### config.mk
export PLATFORM = ihp-sg13g2
export DESIGN_NAME = dmem_arbiter_flat
export DESIGN_NICKNAME = d
export VERILOG_FILES = /design/src/rtl/dmem_pkg.sv /design/src/rtl/dmem_arbiter_if.sv /design/src/rtl/rr_pick2.sv /design/src/rtl/dmem_arbiter.sv /design/src/flat_wrapper.sv
export SDC_FILE = /design/constraint.sdc
export NUM_CORES = 1
export LEC_CHECK = 0
export ABC_CLOCK_PERIOD_IN_PS = 1300
export BUFFER_PORTS_ARGS = -buffer_cell sg13g2_buf_2
export CAP_MARGIN = 20
export CORE_UTILIZATION = 48
export CTS_CLUSTER_DIAMETER = 50
export DETAILED_ROUTE_END_ITERATION = 8
export MAX_ROUTING_LAYER = Metal4
export PLACE_DENSITY_LB_ADDON = 0.2
export SLEW_MARGIN = 20
export SYNTH_ARGS = -nofsm -noshare
export SYNTH_HDL_FRONTEND = slang
export SYNTH_SLANG_ARGS = --single-unit
### constraint.sdc
create_clock -name clk -period 1.3 [get_ports clk]
set_clock_uncertainty 0.15 [all_clocks]
set_input_delay 0.195 -clock clk [delete_from_list [all_inputs] [get_ports clk]]
set_output_delay 0.195 -clock clk [all_outputs]
set_load 0.05 [all_outputs]
### src/rtl/dmem_pkg.sv
// Shared definitions for the data-memory arbiter: FSM encoding and owner ids.
package dmem_pkg;

    typedef enum logic [1:0] {
        IDLE    = 2'd0,
        ACCESS  = 2'd1,
        CAPTURE = 2'd2,
        DONE    = 2'd3
    } state_e;

    localparam logic OWN_CPU = 1'b0;
    localparam logic OWN_DBG = 1'b1;

endpackage

### src/rtl/dmem_arbiter_if.sv
// Bundle of CPU, debug and memory-side signals around the data-memory arbiter.
interface dmem_arbiter_if #(
    parameter int unsigned AW = 4,
    parameter int unsigned DW = 8
);
    logic          cpu_req;
    logic          cpu_we;
    logic [AW-1:0] cpu_addr;
    logic [DW-1:0] cpu_wdata;
    logic          cpu_ack;
    logic [DW-1:0] cpu_rdata;
    logic          cpu_wait;

    logic          dbg_req;
    logic          dbg_we;
    logic [AW-1:0] dbg_addr;
    logic [DW-1:0] dbg_wdata;
    logic          dbg_ack;
    logic [DW-1:0] dbg_rdata;
    logic          dbg_lock;

    logic          mem_en;
    logic          mem_we;
    logic [AW-1:0] mem_addr;
    logic [DW-1:0] mem_wdata;
    logic [DW-1:0] mem_rdata;

    logic          owner;

    // Arbiter side.
    modport slave (
        input  cpu_req, cpu_we, cpu_addr, cpu_wdata,
        input  dbg_req, dbg_we, dbg_addr, dbg_wdata, dbg_lock,
        input  mem_rdata,
        output cpu_ack, cpu_rdata, cpu_wait,
        output dbg_ack, dbg_rdata,
        output mem_en, mem_we, mem_addr, mem_wdata,
        output owner
    );

    // Requesters and memory side.
    modport master (
        output cpu_req, cpu_we, cpu_addr, cpu_wdata,
        output dbg_req, dbg_we, dbg_addr, dbg_wdata, dbg_lock,
        output mem_rdata,
        input  cpu_ack, cpu_rdata, cpu_wait,
        input  dbg_ack, dbg_rdata,
        input  mem_en, mem_we, mem_addr, mem_wdata,
        input  owner
    );

endinterface

### src/rtl/rr_pick2.sv
// Two-way grant decision: round-robin on a tie unless the debug lock forces debug.
module rr_pick2
    import dmem_pkg::*;
(
    input  logic req_cpu_i,
    input  logic req_dbg_i,
    input  logic last_owner_i,
    input  logic lock_i,
    output logic grant_valid_o,
    output logic grant_id_o
);

    always_comb begin
        grant_valid_o = req_cpu_i | req_dbg_i;
        grant_id_o    = OWN_CPU;
        if (req_cpu_i && req_dbg_i) begin
            grant_id_o = lock_i ? OWN_DBG : ~last_owner_i;
        end else if (req_dbg_i) begin
            grant_id_o = OWN_DBG;
        end
    end

endmodule

### src/rtl/dmem_arbiter.sv
// Shares the single-port data memory between the CPU and the debug/loader port.
// Each grant runs IDLE -> ACCESS -> CAPTURE -> DONE; everything but cpu_wait is registered.
module dmem_arbiter
    import dmem_pkg::*;
#(
    parameter int unsigned AW = 4,
    parameter int unsigned DW = 8
) (
    input logic            clk,
    input logic            rst,
    dmem_arbiter_if.slave  bus
);

    state_e        state_q, state_d;
    logic          owner_q, owner_d;
    logic          we_q, we_d;
    logic [AW-1:0] addr_q, addr_d;
    logic [DW-1:0] wdata_q, wdata_d;
    logic          mem_en_q, mem_en_d;
    logic          mem_we_q, mem_we_d;
    logic          cpu_ack_q, cpu_ack_d;
    logic          dbg_ack_q, dbg_ack_d;
    logic [DW-1:0] cpu_rdata_q, cpu_rdata_d;
    logic [DW-1:0] dbg_rdata_q, dbg_rdata_d;

    logic grant_valid;
    logic grant_id;

    rr_pick2 u_pick (
        .req_cpu_i     (bus.cpu_req),
        .req_dbg_i     (bus.dbg_req),
        .last_owner_i  (owner_q),
        .lock_i        (bus.dbg_lock),
        .grant_valid_o (grant_valid),
        .grant_id_o    (grant_id)
    );

    always_comb begin
        state_d     = state_q;
        owner_d     = owner_q;
        we_d        = we_q;
        addr_d      = addr_q;
        wdata_d     = wdata_q;
        mem_en_d    = 1'b0;
        mem_we_d    = 1'b0;
        cpu_ack_d   = 1'b0;
        dbg_ack_d   = 1'b0;
        cpu_rdata_d = cpu_rdata_q;
        dbg_rdata_d = dbg_rdata_q;
        case (state_q)
            IDLE: begin
                if (grant_valid) begin
                    owner_d = grant_id;
                    if (grant_id == OWN_DBG) begin
                        we_d    = bus.dbg_we;
                        addr_d  = bus.dbg_addr;
                        wdata_d = bus.dbg_wdata;
                    end else begin
                        we_d    = bus.cpu_we;
                        addr_d  = bus.cpu_addr;
                        wdata_d = bus.cpu_wdata;
                    end
                    // Strobes are registered, so they are raised here to appear in ACCESS.
                    mem_en_d = 1'b1;
                    mem_we_d = we_d;
                    state_d  = ACCESS;
                end
            end
            ACCESS: state_d = CAPTURE;
            CAPTURE: begin
                if (!we_q) begin
                    if (owner_q == OWN_DBG) dbg_rdata_d = bus.mem_rdata;
                    else                    cpu_rdata_d = bus.mem_rdata;
                end
                if (owner_q == OWN_DBG) dbg_ack_d = 1'b1;
                else                    cpu_ack_d = 1'b1;
                state_d = DONE;
            end
            DONE:    state_d = IDLE;
            default: state_d = IDLE;
        endcase
    end

    always_ff @(posedge clk or posedge rst) begin
        if (rst) begin
            state_q     <= IDLE;
            owner_q     <= OWN_DBG;
            we_q        <= 1'b0;
            addr_q      <= '0;
            wdata_q     <= '0;
            mem_en_q    <= 1'b0;
            mem_we_q    <= 1'b0;
            cpu_ack_q   <= 1'b0;
            dbg_ack_q   <= 1'b0;
            cpu_rdata_q <= '0;
            dbg_rdata_q <= '0;
        end else begin
            state_q     <= state_d;
            owner_q     <= owner_d;
            we_q        <= we_d;
            addr_q      <= addr_d;
            wdata_q     <= wdata_d;
            mem_en_q    <= mem_en_d;
            mem_we_q    <= mem_we_d;
            cpu_ack_q   <= cpu_ack_d;
            dbg_ack_q   <= dbg_ack_d;
            cpu_rdata_q <= cpu_rdata_d;
            dbg_rdata_q <= dbg_rdata_d;
        end
    end

    assign bus.mem_en    = mem_en_q;
    assign bus.mem_we    = mem_we_q;
    assign bus.mem_addr  = addr_q;
    assign bus.mem_wdata = wdata_q;
    assign bus.cpu_ack   = cpu_ack_q;
    assign bus.dbg_ack   = dbg_ack_q;
    assign bus.cpu_rdata = cpu_rdata_q;
    assign bus.dbg_rdata = dbg_rdata_q;
    assign bus.owner     = owner_q;
    assign bus.cpu_wait  = bus.cpu_req & ~cpu_ack_q;

endmodule

### src/flat_wrapper.sv
// flat-port wrapper written by rule: the top's interface ports become plain ports
module dmem_arbiter_flat import dmem_pkg::*;
#(
    parameter int unsigned AW = 4,
    parameter int unsigned DW = 8
)
  (clk, rst, bus_cpu_req, bus_cpu_we, bus_cpu_addr, bus_cpu_wdata, bus_dbg_req, bus_dbg_we, bus_dbg_addr, bus_dbg_wdata, bus_dbg_lock, bus_mem_rdata, bus_cpu_ack, bus_cpu_rdata, bus_cpu_wait, bus_dbg_ack, bus_dbg_rdata, bus_mem_en, bus_mem_we, bus_mem_addr, bus_mem_wdata, bus_owner);
  dmem_arbiter_if #(.AW(AW), .DW(DW)) bus_i ();
  input logic clk;
  input logic rst;
  input wire logic [$bits(bus_i.cpu_req)-1:0] bus_cpu_req;
  input wire logic [$bits(bus_i.cpu_we)-1:0] bus_cpu_we;
  input wire logic [$bits(bus_i.cpu_addr)-1:0] bus_cpu_addr;
  input wire logic [$bits(bus_i.cpu_wdata)-1:0] bus_cpu_wdata;
  input wire logic [$bits(bus_i.dbg_req)-1:0] bus_dbg_req;
  input wire logic [$bits(bus_i.dbg_we)-1:0] bus_dbg_we;
  input wire logic [$bits(bus_i.dbg_addr)-1:0] bus_dbg_addr;
  input wire logic [$bits(bus_i.dbg_wdata)-1:0] bus_dbg_wdata;
  input wire logic [$bits(bus_i.dbg_lock)-1:0] bus_dbg_lock;
  input wire logic [$bits(bus_i.mem_rdata)-1:0] bus_mem_rdata;
  output wire logic [$bits(bus_i.cpu_ack)-1:0] bus_cpu_ack;
  output wire logic [$bits(bus_i.cpu_rdata)-1:0] bus_cpu_rdata;
  output wire logic [$bits(bus_i.cpu_wait)-1:0] bus_cpu_wait;
  output wire logic [$bits(bus_i.dbg_ack)-1:0] bus_dbg_ack;
  output wire logic [$bits(bus_i.dbg_rdata)-1:0] bus_dbg_rdata;
  output wire logic [$bits(bus_i.mem_en)-1:0] bus_mem_en;
  output wire logic [$bits(bus_i.mem_we)-1:0] bus_mem_we;
  output wire logic [$bits(bus_i.mem_addr)-1:0] bus_mem_addr;
  output wire logic [$bits(bus_i.mem_wdata)-1:0] bus_mem_wdata;
  output wire logic [$bits(bus_i.owner)-1:0] bus_owner;
  assign bus_i.cpu_req = bus_cpu_req;
  assign bus_i.cpu_we = bus_cpu_we;
  assign bus_i.cpu_addr = bus_cpu_addr;
  assign bus_i.cpu_wdata = bus_cpu_wdata;
  assign bus_i.dbg_req = bus_dbg_req;
  assign bus_i.dbg_we = bus_dbg_we;
  assign bus_i.dbg_addr = bus_dbg_addr;
  assign bus_i.dbg_wdata = bus_dbg_wdata;
  assign bus_i.dbg_lock = bus_dbg_lock;
  assign bus_i.mem_rdata = bus_mem_rdata;
  assign bus_cpu_ack = bus_i.cpu_ack;
  assign bus_cpu_rdata = bus_i.cpu_rdata;
  assign bus_cpu_wait = bus_i.cpu_wait;
  assign bus_dbg_ack = bus_i.dbg_ack;
  assign bus_dbg_rdata = bus_i.dbg_rdata;
  assign bus_mem_en = bus_i.mem_en;
  assign bus_mem_we = bus_i.mem_we;
  assign bus_mem_addr = bus_i.mem_addr;
  assign bus_mem_wdata = bus_i.mem_wdata;
  assign bus_owner = bus_i.owner;
  dmem_arbiter #(.AW(AW), .DW(DW)) u_core (.clk(clk), .rst(rst), .bus(bus_i));
endmodule
==> impl_metrics.tcl, run 1 <==
set metrics [dict create \
    path_cells "nand2b_1 > o21ai_1 > buf_8 > buf_8 > mux2_1 > mux2_2" \
    yosys.area.top_type "dfrbpq_1" \
    grt_antenna_before_repair 0 \
    numCtsBuffers 9 \
    viasPerCell 5.19 \
    multiInputGateArea_um2 940 \
    ctsLongestPathBuffers 2 \
    die_x_um 111 \
    synth-simple-area-share 0.0444 \
    final.fill_count 236 \
    wl_metal2_um 3040 \
    detail-route-antenna-nets 0 \
    grt_max_degree 9 \
    dr_wl_metal3_um 2430 \
    path_class "reg -> reg" \
    finalCritPeriodShare 0.924 \
    place_congestion 0.698 \
    final_util 0.679 \
    io_buffers 72 \
    netlist_top_cells_count "36 x dfrbpq_1, 35 x mux2_1, 7 x mux2_2, 3 x inv_1, 3 x nor3_2" \
    total_power_mw 4.90 \
    drv_fanout 0 \
    synth_compound_area_frac 0.00978 \
    synth_comb_area_leader "multiplexers" \
    wirelength_um 5470 \
    maxSlewHeadroom 0.916 \
    cp_num_buf_inv 2 \
    avgSynthCellArea_um2 28.1 \
    drive_gt1_frac 0.536 \
    clk_latency_ns 0.21 \
    p_leak_nw 142 \
    tightest_slew_ns 0.211 \
    crit_fanout 8 \
    end_kind "register" \
    clk_pin_slew_ns 0.04 \
    rsz0062_at_grt "false" \
    core_um2 5450 \
    synth_cells 99 \
    drc 0 \
    grt-ovfl-total 0 \
    cp.required_ns 1.25 \
    cpMostUsedCell "buf_8" \
    grt_pass1_vias 1185 \
    hold_path_class "in -> reg" \
    max_stage_delay_ns 0.20 \
    root_buffer "buf_4" \
    die_height_um 111 \
    dr_wl_metal4_um 0 \
    synth_flop_cell "dfrbpq_1" \
    grt_pass1_wl_um 8420 \
    synth_top_area_frac 0.634 \
    syn-cell-area_um2 2780 \
    row_count 19 \
    num-nets-final 231 \
    hpwl_um 4430 \
    ios 73 \
    fin_ws_ns 0.0994 \
    synth.distinct_cells 17 \
    synth-seq-cells 36 \
    ys_seq_area_frac 0.634 \
    tapCellCount 0 \
    htreeDepth 3 \
    crit_family "multiplexers" \
    num_vias 1007 \
    cts_sinks 36 \
    pre_cts_slack_ns 0.0550 \
    grt_use_total 0.0894 \
    initial_core_util 0.511 \
    fmax_mhz 833 \
    finalSetupTns_ns 0 \
    synthTopCellsByArea "dfrbpq_1 63%, mux2_1 23%, mux2_2 5.0%" \
    syn-num-nets 138 \
    cp.arrival_ns 1.15 \
    drv_cap 0 \
    finalMaxSlewViolations 0 \
    cp-start-kind "register" \
    yosys.cell_count.top_type "dfrbpq_1" \
    antenna_cells 0 \
    cts_hold_buffers 0 \
    tritoncts "done" \
    p_per_area_nw_per_um2 1320 \
    final_area_um2 3700 \
    ff_latch_area_um2 1770 \
    drtIter0Drc 30 \
    placed_area_um2 3530 \
    setup_viol 0 \
    slowest_stage "dfrbpq_2" \
    wl_per_cell_um 28.2 \
    yosys_warnings 1 \
    die-area_um2 12300 \
    final-hold-violation-count 0 \
    area_delta_synth_final_pct 32.9 \
    status "complete, no violations" \
    drt-pass1-iter-count 3 \
    yosys.area_share.xor_xnor 0.00522 \
    ir_drop_mv 12.8 \
    synth_mux_area_frac 0.279 \
    min_period_ns 1.20 \
]
==> layout make-up <==
class,instances,area share
sequential,36,0.477
clock buffer,9,0.0353
inverter,3,0.00442
timing repair buffer,85,0.223
clock inverter,4,0.00589
multi-input combinational,57,0.254
==> routing by layer <==
metal   vias to the layer above  global-route usage  share of wire
Metal3                        0               0.102           0.44
Metal4                        0                   0              0
Metal2                      439               0.162           0.56
Metal5                        -                   -              0
Metal1                      568                   -              -
==> cells in the final DEF, fill, tap and decap left out, types with 2 or more instances in the layout <==
cell,Yosys,routed
buf_2,0,78
mux2_1,35,35
dfrbpq_1,36,35
buf_4,1,9
inv_1,3,7
mux2_2,7,7
buf_8,2,4
nor3_2,3,3
buf_1,0,3
o21ai_1,2,2
nor2_1,2,2
==> per-stage QoR <==
step	hold WS [ns]	std cells
final	0.0257	194
after global routing	0.00920	194
after CTS	0.0198	193
after detailed placement	0.146	180
after global placement	0.133	180
after floorplan	0.116	99
==> kinds of logic after synthesis <==
logic type / after synthesis
compound gates: 3
buf+inv: 6
mux: 42
flops: 36
xor+xnor: 1
simple gates: 11
==> power by group <==
group | internal, mW | switching, mW | total [mW]
Clock | 0.263 | 0.254 | 0.517
Combinational | 0.763 | 1.18 | 1.95
Sequential | 2.25 | 0.186 | 2.44
Total | 3.27 | 1.62 | 4.90
==> registers in the layout (all words and copies together) (netlist names) <==
register / flops
u_core.bus.cpu_rdata: 8
u_core.bus.dbg_rdata: 8
u_core.bus.mem_wdata: 8
u_core.bus.mem_addr: 4
u_core.state_q: 2
u_core.bus.cpu_ack: 1
u_core.bus.dbg_ack: 1
u_core.bus.mem_en: 1
u_core.bus.mem_we: 1
u_core.bus.owner: 1
u_core.we_q: 1
==> path summary, 6_finish.rpt <==
check	start	to	slack, ns	cells past startpoint
max reg2reg	u_core.bus.owner	u_core.bus.mem_wdata[5]	0.1	6
min in group asynchronous	rst	u_core.bus.mem_addr[2]	0.19	2
min	bus_mem_rdata[6]	u_core.bus.cpu_rdata[6]	0.03	2
max	u_core.bus.owner	u_core.bus.mem_wdata[5]	0.1	6
max in group asynchronous	rst	u_core.bus.cpu_rdata[6]	0.53	3
min reg2reg	u_core.bus.owner	u_core.bus.dbg_ack	0.13	1
==> what timing repair did <==
| action | CTS | global route |
|---|---|---|
| setup buffers | 0 | 1 |
| setup endpoints to repair | 0 | 1 |
| resized for setup | 0 | 1 |
(Power assumes the default switching activity.)
==> run 2: changes to the inputs <==
--- a/config.mk
+++ b/config.mk
@@ -8,7 +8,9 @@
 export ABC_CLOCK_PERIOD_IN_PS = 1300
 export BUFFER_PORTS_ARGS = -buffer_cell sg13g2_buf_2
 export CAP_MARGIN = 20
-export CORE_UTILIZATION = 48
+export CELL_PAD_IN_SITES_DETAIL_PLACEMENT = 0
+export CELL_PAD_IN_SITES_GLOBAL_PLACEMENT = 2
+export CORE_UTILIZATION = 33
 export CTS_CLUSTER_DIAMETER = 50
 export DETAILED_ROUTE_END_ITERATION = 8
 export MAX_ROUTING_LAYER = Metal4
==> impl_metrics.tcl, run 2 (synthesized netlist as in run 1, its figures left out) <==
set metrics [dict create \
    core_um2 7930 \
    ctsLongestPathBuffers 2 \
    rsz0062_at_grt "false" \
    placed_area_um2 3520 \
    grt_antenna_before_repair 0 \
    antenna_cells 0 \
    clk_pin_slew_ns 0.04 \
    whs_ns 0.0248 \
    hpwl_um 4620 \
    dpl.cell_count 180 \
    switching_power_mw 1.63 \
    area_delta_synth_final_pct 35.1 \
    cp.required_ns 1.26 \
    num_vias 1064 \
    numCtsBuffers 9 \
    p_clk_frac 0.105 \
    cts_sinks 36 \
    viasPerCell 5.37 \
    grt_use_total 0.0705 \
    drtIter0Drc 56 \
    initial_core_util 0.351 \
    p_per_area_nw_per_um2 1300 \
    p_sw_frac 0.332 \
    min_period_ns 1.18 \
    critPathLaunch "u_core.bus.owner" \
    io_buffers 72 \
    hold_path_class "in -> reg" \
    finalCritPeriodShare 0.911 \
    ir_drop_mv 5.50 \
    maxSlewHeadroom 0.914 \
    final.fill_count 482 \
    final-hold-violation-count 0 \
    root_buffer "buf_4" \
    end_kind "register" \
    drt-pass1-iter-count 4 \
    hp-start "bus_mem_rdata[6]" \
    ios 73 \
    grt-ovfl-total 0 \
    grt_pass1_vias 1159 \
    status "complete, no violations" \
    tapCellCount 0 \
    p_int_mw 3.28 \
    fmax_mhz 845 \
    drv_cap 0 \
    tritoncts "done" \
    pwr-share-comb 0.397 \
    htreeDepth 3 \
    pre_cts_slack_ns 0.0745 \
    reg2reg_from "u_core.bus.owner" \
    die-area_um2 16100 \
    die_height_um 127 \
    drive_gt1_frac 0.510 \
    num-nets-final 235 \
    wl_per_cell_um 28.9 \
    drv_fanout 0 \
    cp-start-kind "register" \
    finalMaxSlewViolations 0 \
    fin_cells 198 \
    final_cell_mix "76 x buf_2, 36 x dfrbpq_1, 35 x mux2_1" \
    finalSetupTns_ns 0 \
    p_leak_nw 284 \
    final_area_um2 3760 \
    pwr-share-seq 0.497 \
    final_common_cell "buf_2" \
    cp.arrival_ns 1.14 \
    crit_fanout 8 \
    place_congestion 0.716 \
    tightest_slew_ns 0.214 \
    die_x_um 127 \
    wirelength_um 5730 \
    cts_setup_buffers 0 \
    drc 0 \
    row_count 23 \
    grt_pass1_wl_um 8240 \
    detail-route-antenna-nets 0 \
    setup_viol 0 \
    grt_max_degree 9 \
    path_class "reg -> reg" \
    fin_ws_ns 0.116 \
    clk_latency_ns 0.22 \
]
run 2: changes by cell type in the layout (fill, tap and decap cells not counted):
cell	delta
buf_8	-1
buf_4	+1
buf_2	-2
dlygate4sd3_1	+5
dfrbpq_2	-1
dfrbpq_1	+1
buf_1	+1
run 2: per-stage QoR:
step           power [mW]   util
6_report             4.90  0.474
5_1_grt              5.13  0.474
4_1_cts              4.96  0.464
3_5_place_dp         4.43  0.444
3_3_place_gp         4.39  0.444
2_1_floorplan        3.84      -
run 2: path summary, 6_finish.rpt:
check                                               end  cells after the start  slack [ns]
worst max-delay path            u_core.bus.mem_wdata[5]                      6        0.12
worst min register to register       u_core.bus.dbg_ack                      1        0.14
max in group asynchronous        u_core.bus.mem_addr[2]                      3        0.53
worst max register to register  u_core.bus.mem_wdata[5]                      6        0.12
min in group asynchronous             u_core.bus.mem_en                      2        0.19
worst min-delay path            u_core.bus.cpu_rdata[6]                      2        0.02
run 2: worst max-delay path, cell delays in order (launching register included):
cell      delay (ns)
dfrbpq_1        0.20
nand2b_1        0.09
o21ai_1         0.13
buf_8           0.12
buf_8           0.09
mux2_1          0.16
mux2_2          0.13
run 2: area by class of cell:
type	count	area [um2]	area share
timing repair buffer	89	885	0.236
sequential	36	1760	0.469
clock buffer	9	131	0.0348
inverter	3	16.3	0.00435
multi-input combinational	57	940	0.250
clock inverter	4	21.8	0.00579
run 2: layer usage:
layer,track usage,part of all wire,vias to the layer above,routed length [um]
Metal1,-,-,572,-
Metal2,0.127,0.54,489,3090
Metal3,0.0808,0.46,3,2620
Metal4,0,0.0028,0,16
Metal5,-,0,-,0
run 2: power groups by stage:
stage	clock network [mW]	logic, mW	registers, mW
3_5_place_dp	0	1.98	2.46
3_3_place_gp	0	1.94	2.45
4_1_cts	0.536	1.98	2.45
6_report	0.516	1.95	2.44
5_1_grt	0.587	2.06	2.48
2_1_floorplan	0	0.647	3.20
run 2: repair_timing:
| action | CTS | global route |
|---|---|---|
| gates resized for setup | 0 | 0 |
| hold buffers | 0 | 5 |
| hold endpoints to repair | 0 | 6 |
==> run 3: changes to the inputs <==
--- a/config.mk
+++ b/config.mk
@@ -10,7 +10,8 @@
 export CAP_MARGIN = 20
 export CELL_PAD_IN_SITES_DETAIL_PLACEMENT = 0
 export CELL_PAD_IN_SITES_GLOBAL_PLACEMENT = 2
-export CORE_UTILIZATION = 33
+export CORE_UTILIZATION = 34
+export CTS_BUF_LIST = sg13g2_buf_4 sg13g2_buf_8
 export CTS_CLUSTER_DIAMETER = 50
 export DETAILED_ROUTE_END_ITERATION = 8
 export MAX_ROUTING_LAYER = Metal4
==> impl_metrics.tcl, run 3 (synthesized netlist as in run 1, its figures left out) <==
set metrics [dict create \
    grt_max_degree 9 \
    root_buffer "buf_4" \
    p_leak_nw 283 \
    die_x_um 125 \
    cts_hold_buffers 0 \
    slowest_stage "dfrbpq_1" \
    final_common_cell "buf_2" \
    status "complete, no violations" \
    grt_pass1_vias 1217 \
    drv_fanout 0 \
    die-area_um2 15700 \
    initial_core_util 0.356 \
    drc 0 \
    htreeDepth 3 \
    finalSetupTns_ns 0 \
    core_um2 7800 \
    grt_pass1_wl_um 8510 \
    maxSlewHeadroom 0.912 \
    multiInputGateArea_um2 940 \
    pre_cts_slack_ns 0.0761 \
    num-nets-final 230 \
    finalCritPeriodShare 0.915 \
    final_util 0.470 \
    ir_drop_mv 11.6 \
    cpMostUsedCell "buf_8" \
    hpwl_um 4610 \
    die_height_um 125 \
    clk_pin_slew_ns 0.04 \
    tritoncts "done" \
    cp.required_ns 1.25 \
    tapCellCount 0 \
    dpl.cell_count 180 \
    setup_viol 0 \
    clk_latency_ns 0.22 \
    grt_antenna_before_repair 0 \
    final.fill_count 460 \
    ctsLongestPathBuffers 2 \
    ios 73 \
    cts_setup_buffers 0 \
    wirelength_um 5660 \
    detail-route-antenna-nets 0 \
    numCtsBuffers 9 \
    num_vias 1006 \
    min_period_ns 1.19 \
    io_buffers 72 \
    row_count 23 \
    ctsResizeCount 0 \
    drtIter0Drc 51 \
    drv_cap 0 \
    crit_fanout 8 \
    tightest_slew_ns 0.220 \
    viasPerCell 5.21 \
    final-hold-violation-count 0 \
    fin_cells 193 \
    p_per_area_nw_per_um2 1330 \
    end_kind "register" \
    rsz0062_at_grt "false" \
    wl_per_cell_um 29.3 \
    total_power_mw 4.88 \
    r2r_setup_slack_ns 0.11 \
    path_cells "nand2b_1 > o21ai_1 > buf_8 > buf_8 > mux2_1 > mux2_2" \
    fmax_mhz 840 \
    final_cell_mix "75 x buf_2, 36 x dfrbpq_1, 35 x mux2_1" \
    cp.arrival_ns 1.14 \
    place_congestion 0.684 \
    drive_gt1_frac 0.513 \
    max_stage_delay_ns 0.20 \
    finalMaxSlewViolations 0 \
    drt-pass1-iter-count 3 \
    area_delta_synth_final_pct 31.8 \
    antenna_cells 0 \
    hold_path_class "in -> reg" \
    cts_sinks 36 \
    ff_latch_area_um2 1760 \
    path_class "reg -> reg" \
    grt-ovfl-total 0 \
    grt_use_total 0.0723 \
    cp-start-kind "register" \
    fin_ws_ns 0.110 \
]
[run 3: metal layers]
| layer | global-route usage | routed length (um) |
|---|---|---|
| Metal2 | 0.132 | 3240 |
| Metal5 | - | 0 |
| Metal3 | 0.0814 | 2420 |
| Metal4 | 0 | 3 |
[run 3: worst paths after layout]
path,start,end,cells after the start
min in group asynchronous,rst,u_core.bus.mem_addr[3],2
max,u_core.bus.owner,u_core.bus.mem_wdata[4],6
min,bus_mem_rdata[4],u_core.bus.dbg_rdata[4],2
min reg2reg,u_core.bus.owner,u_core.bus.dbg_ack,1
max reg2reg,u_core.bus.owner,u_core.bus.mem_wdata[4],6
max in group asynchronous,rst,u_core.bus.cpu_rdata[1],4
[run 3: final cells by class]
cell class,instances,share of cell area
Multi-Input combinational cell,57,0.256
Clock inverter,4,0.00594
Sequential cell,36,0.481
Inverter,3,0.00445
Clock buffer,9,0.0356
Timing Repair Buffer,84,0.217
[run 3: through the flow]
stage	cell area [um2]	hold WS, ns
floorplan	2780	0.116
global placement	3510	0.133
detailed placement	3510	0.138
CTS	3670	0.0142
global route	3670	0.00261
finish	3670	0.0253
[run 3: critical path: cells and delay by family (launching register included)]
kind | cells | cell delay [ns]
AO/OA/AOI/OAI | 1 | 0.13
buffers and inverters | 2 | 0.22
multiplexers | 2 | 0.28
AND/OR/NAND/NOR | 1 | 0.09
flip-flops | 1 | 0.20
[run 3: power by group]
part | internal (mW) | switching, mW
clock network | 0.262 | 0.245
logic | 0.759 | 1.18
registers | 2.25 | 0.190
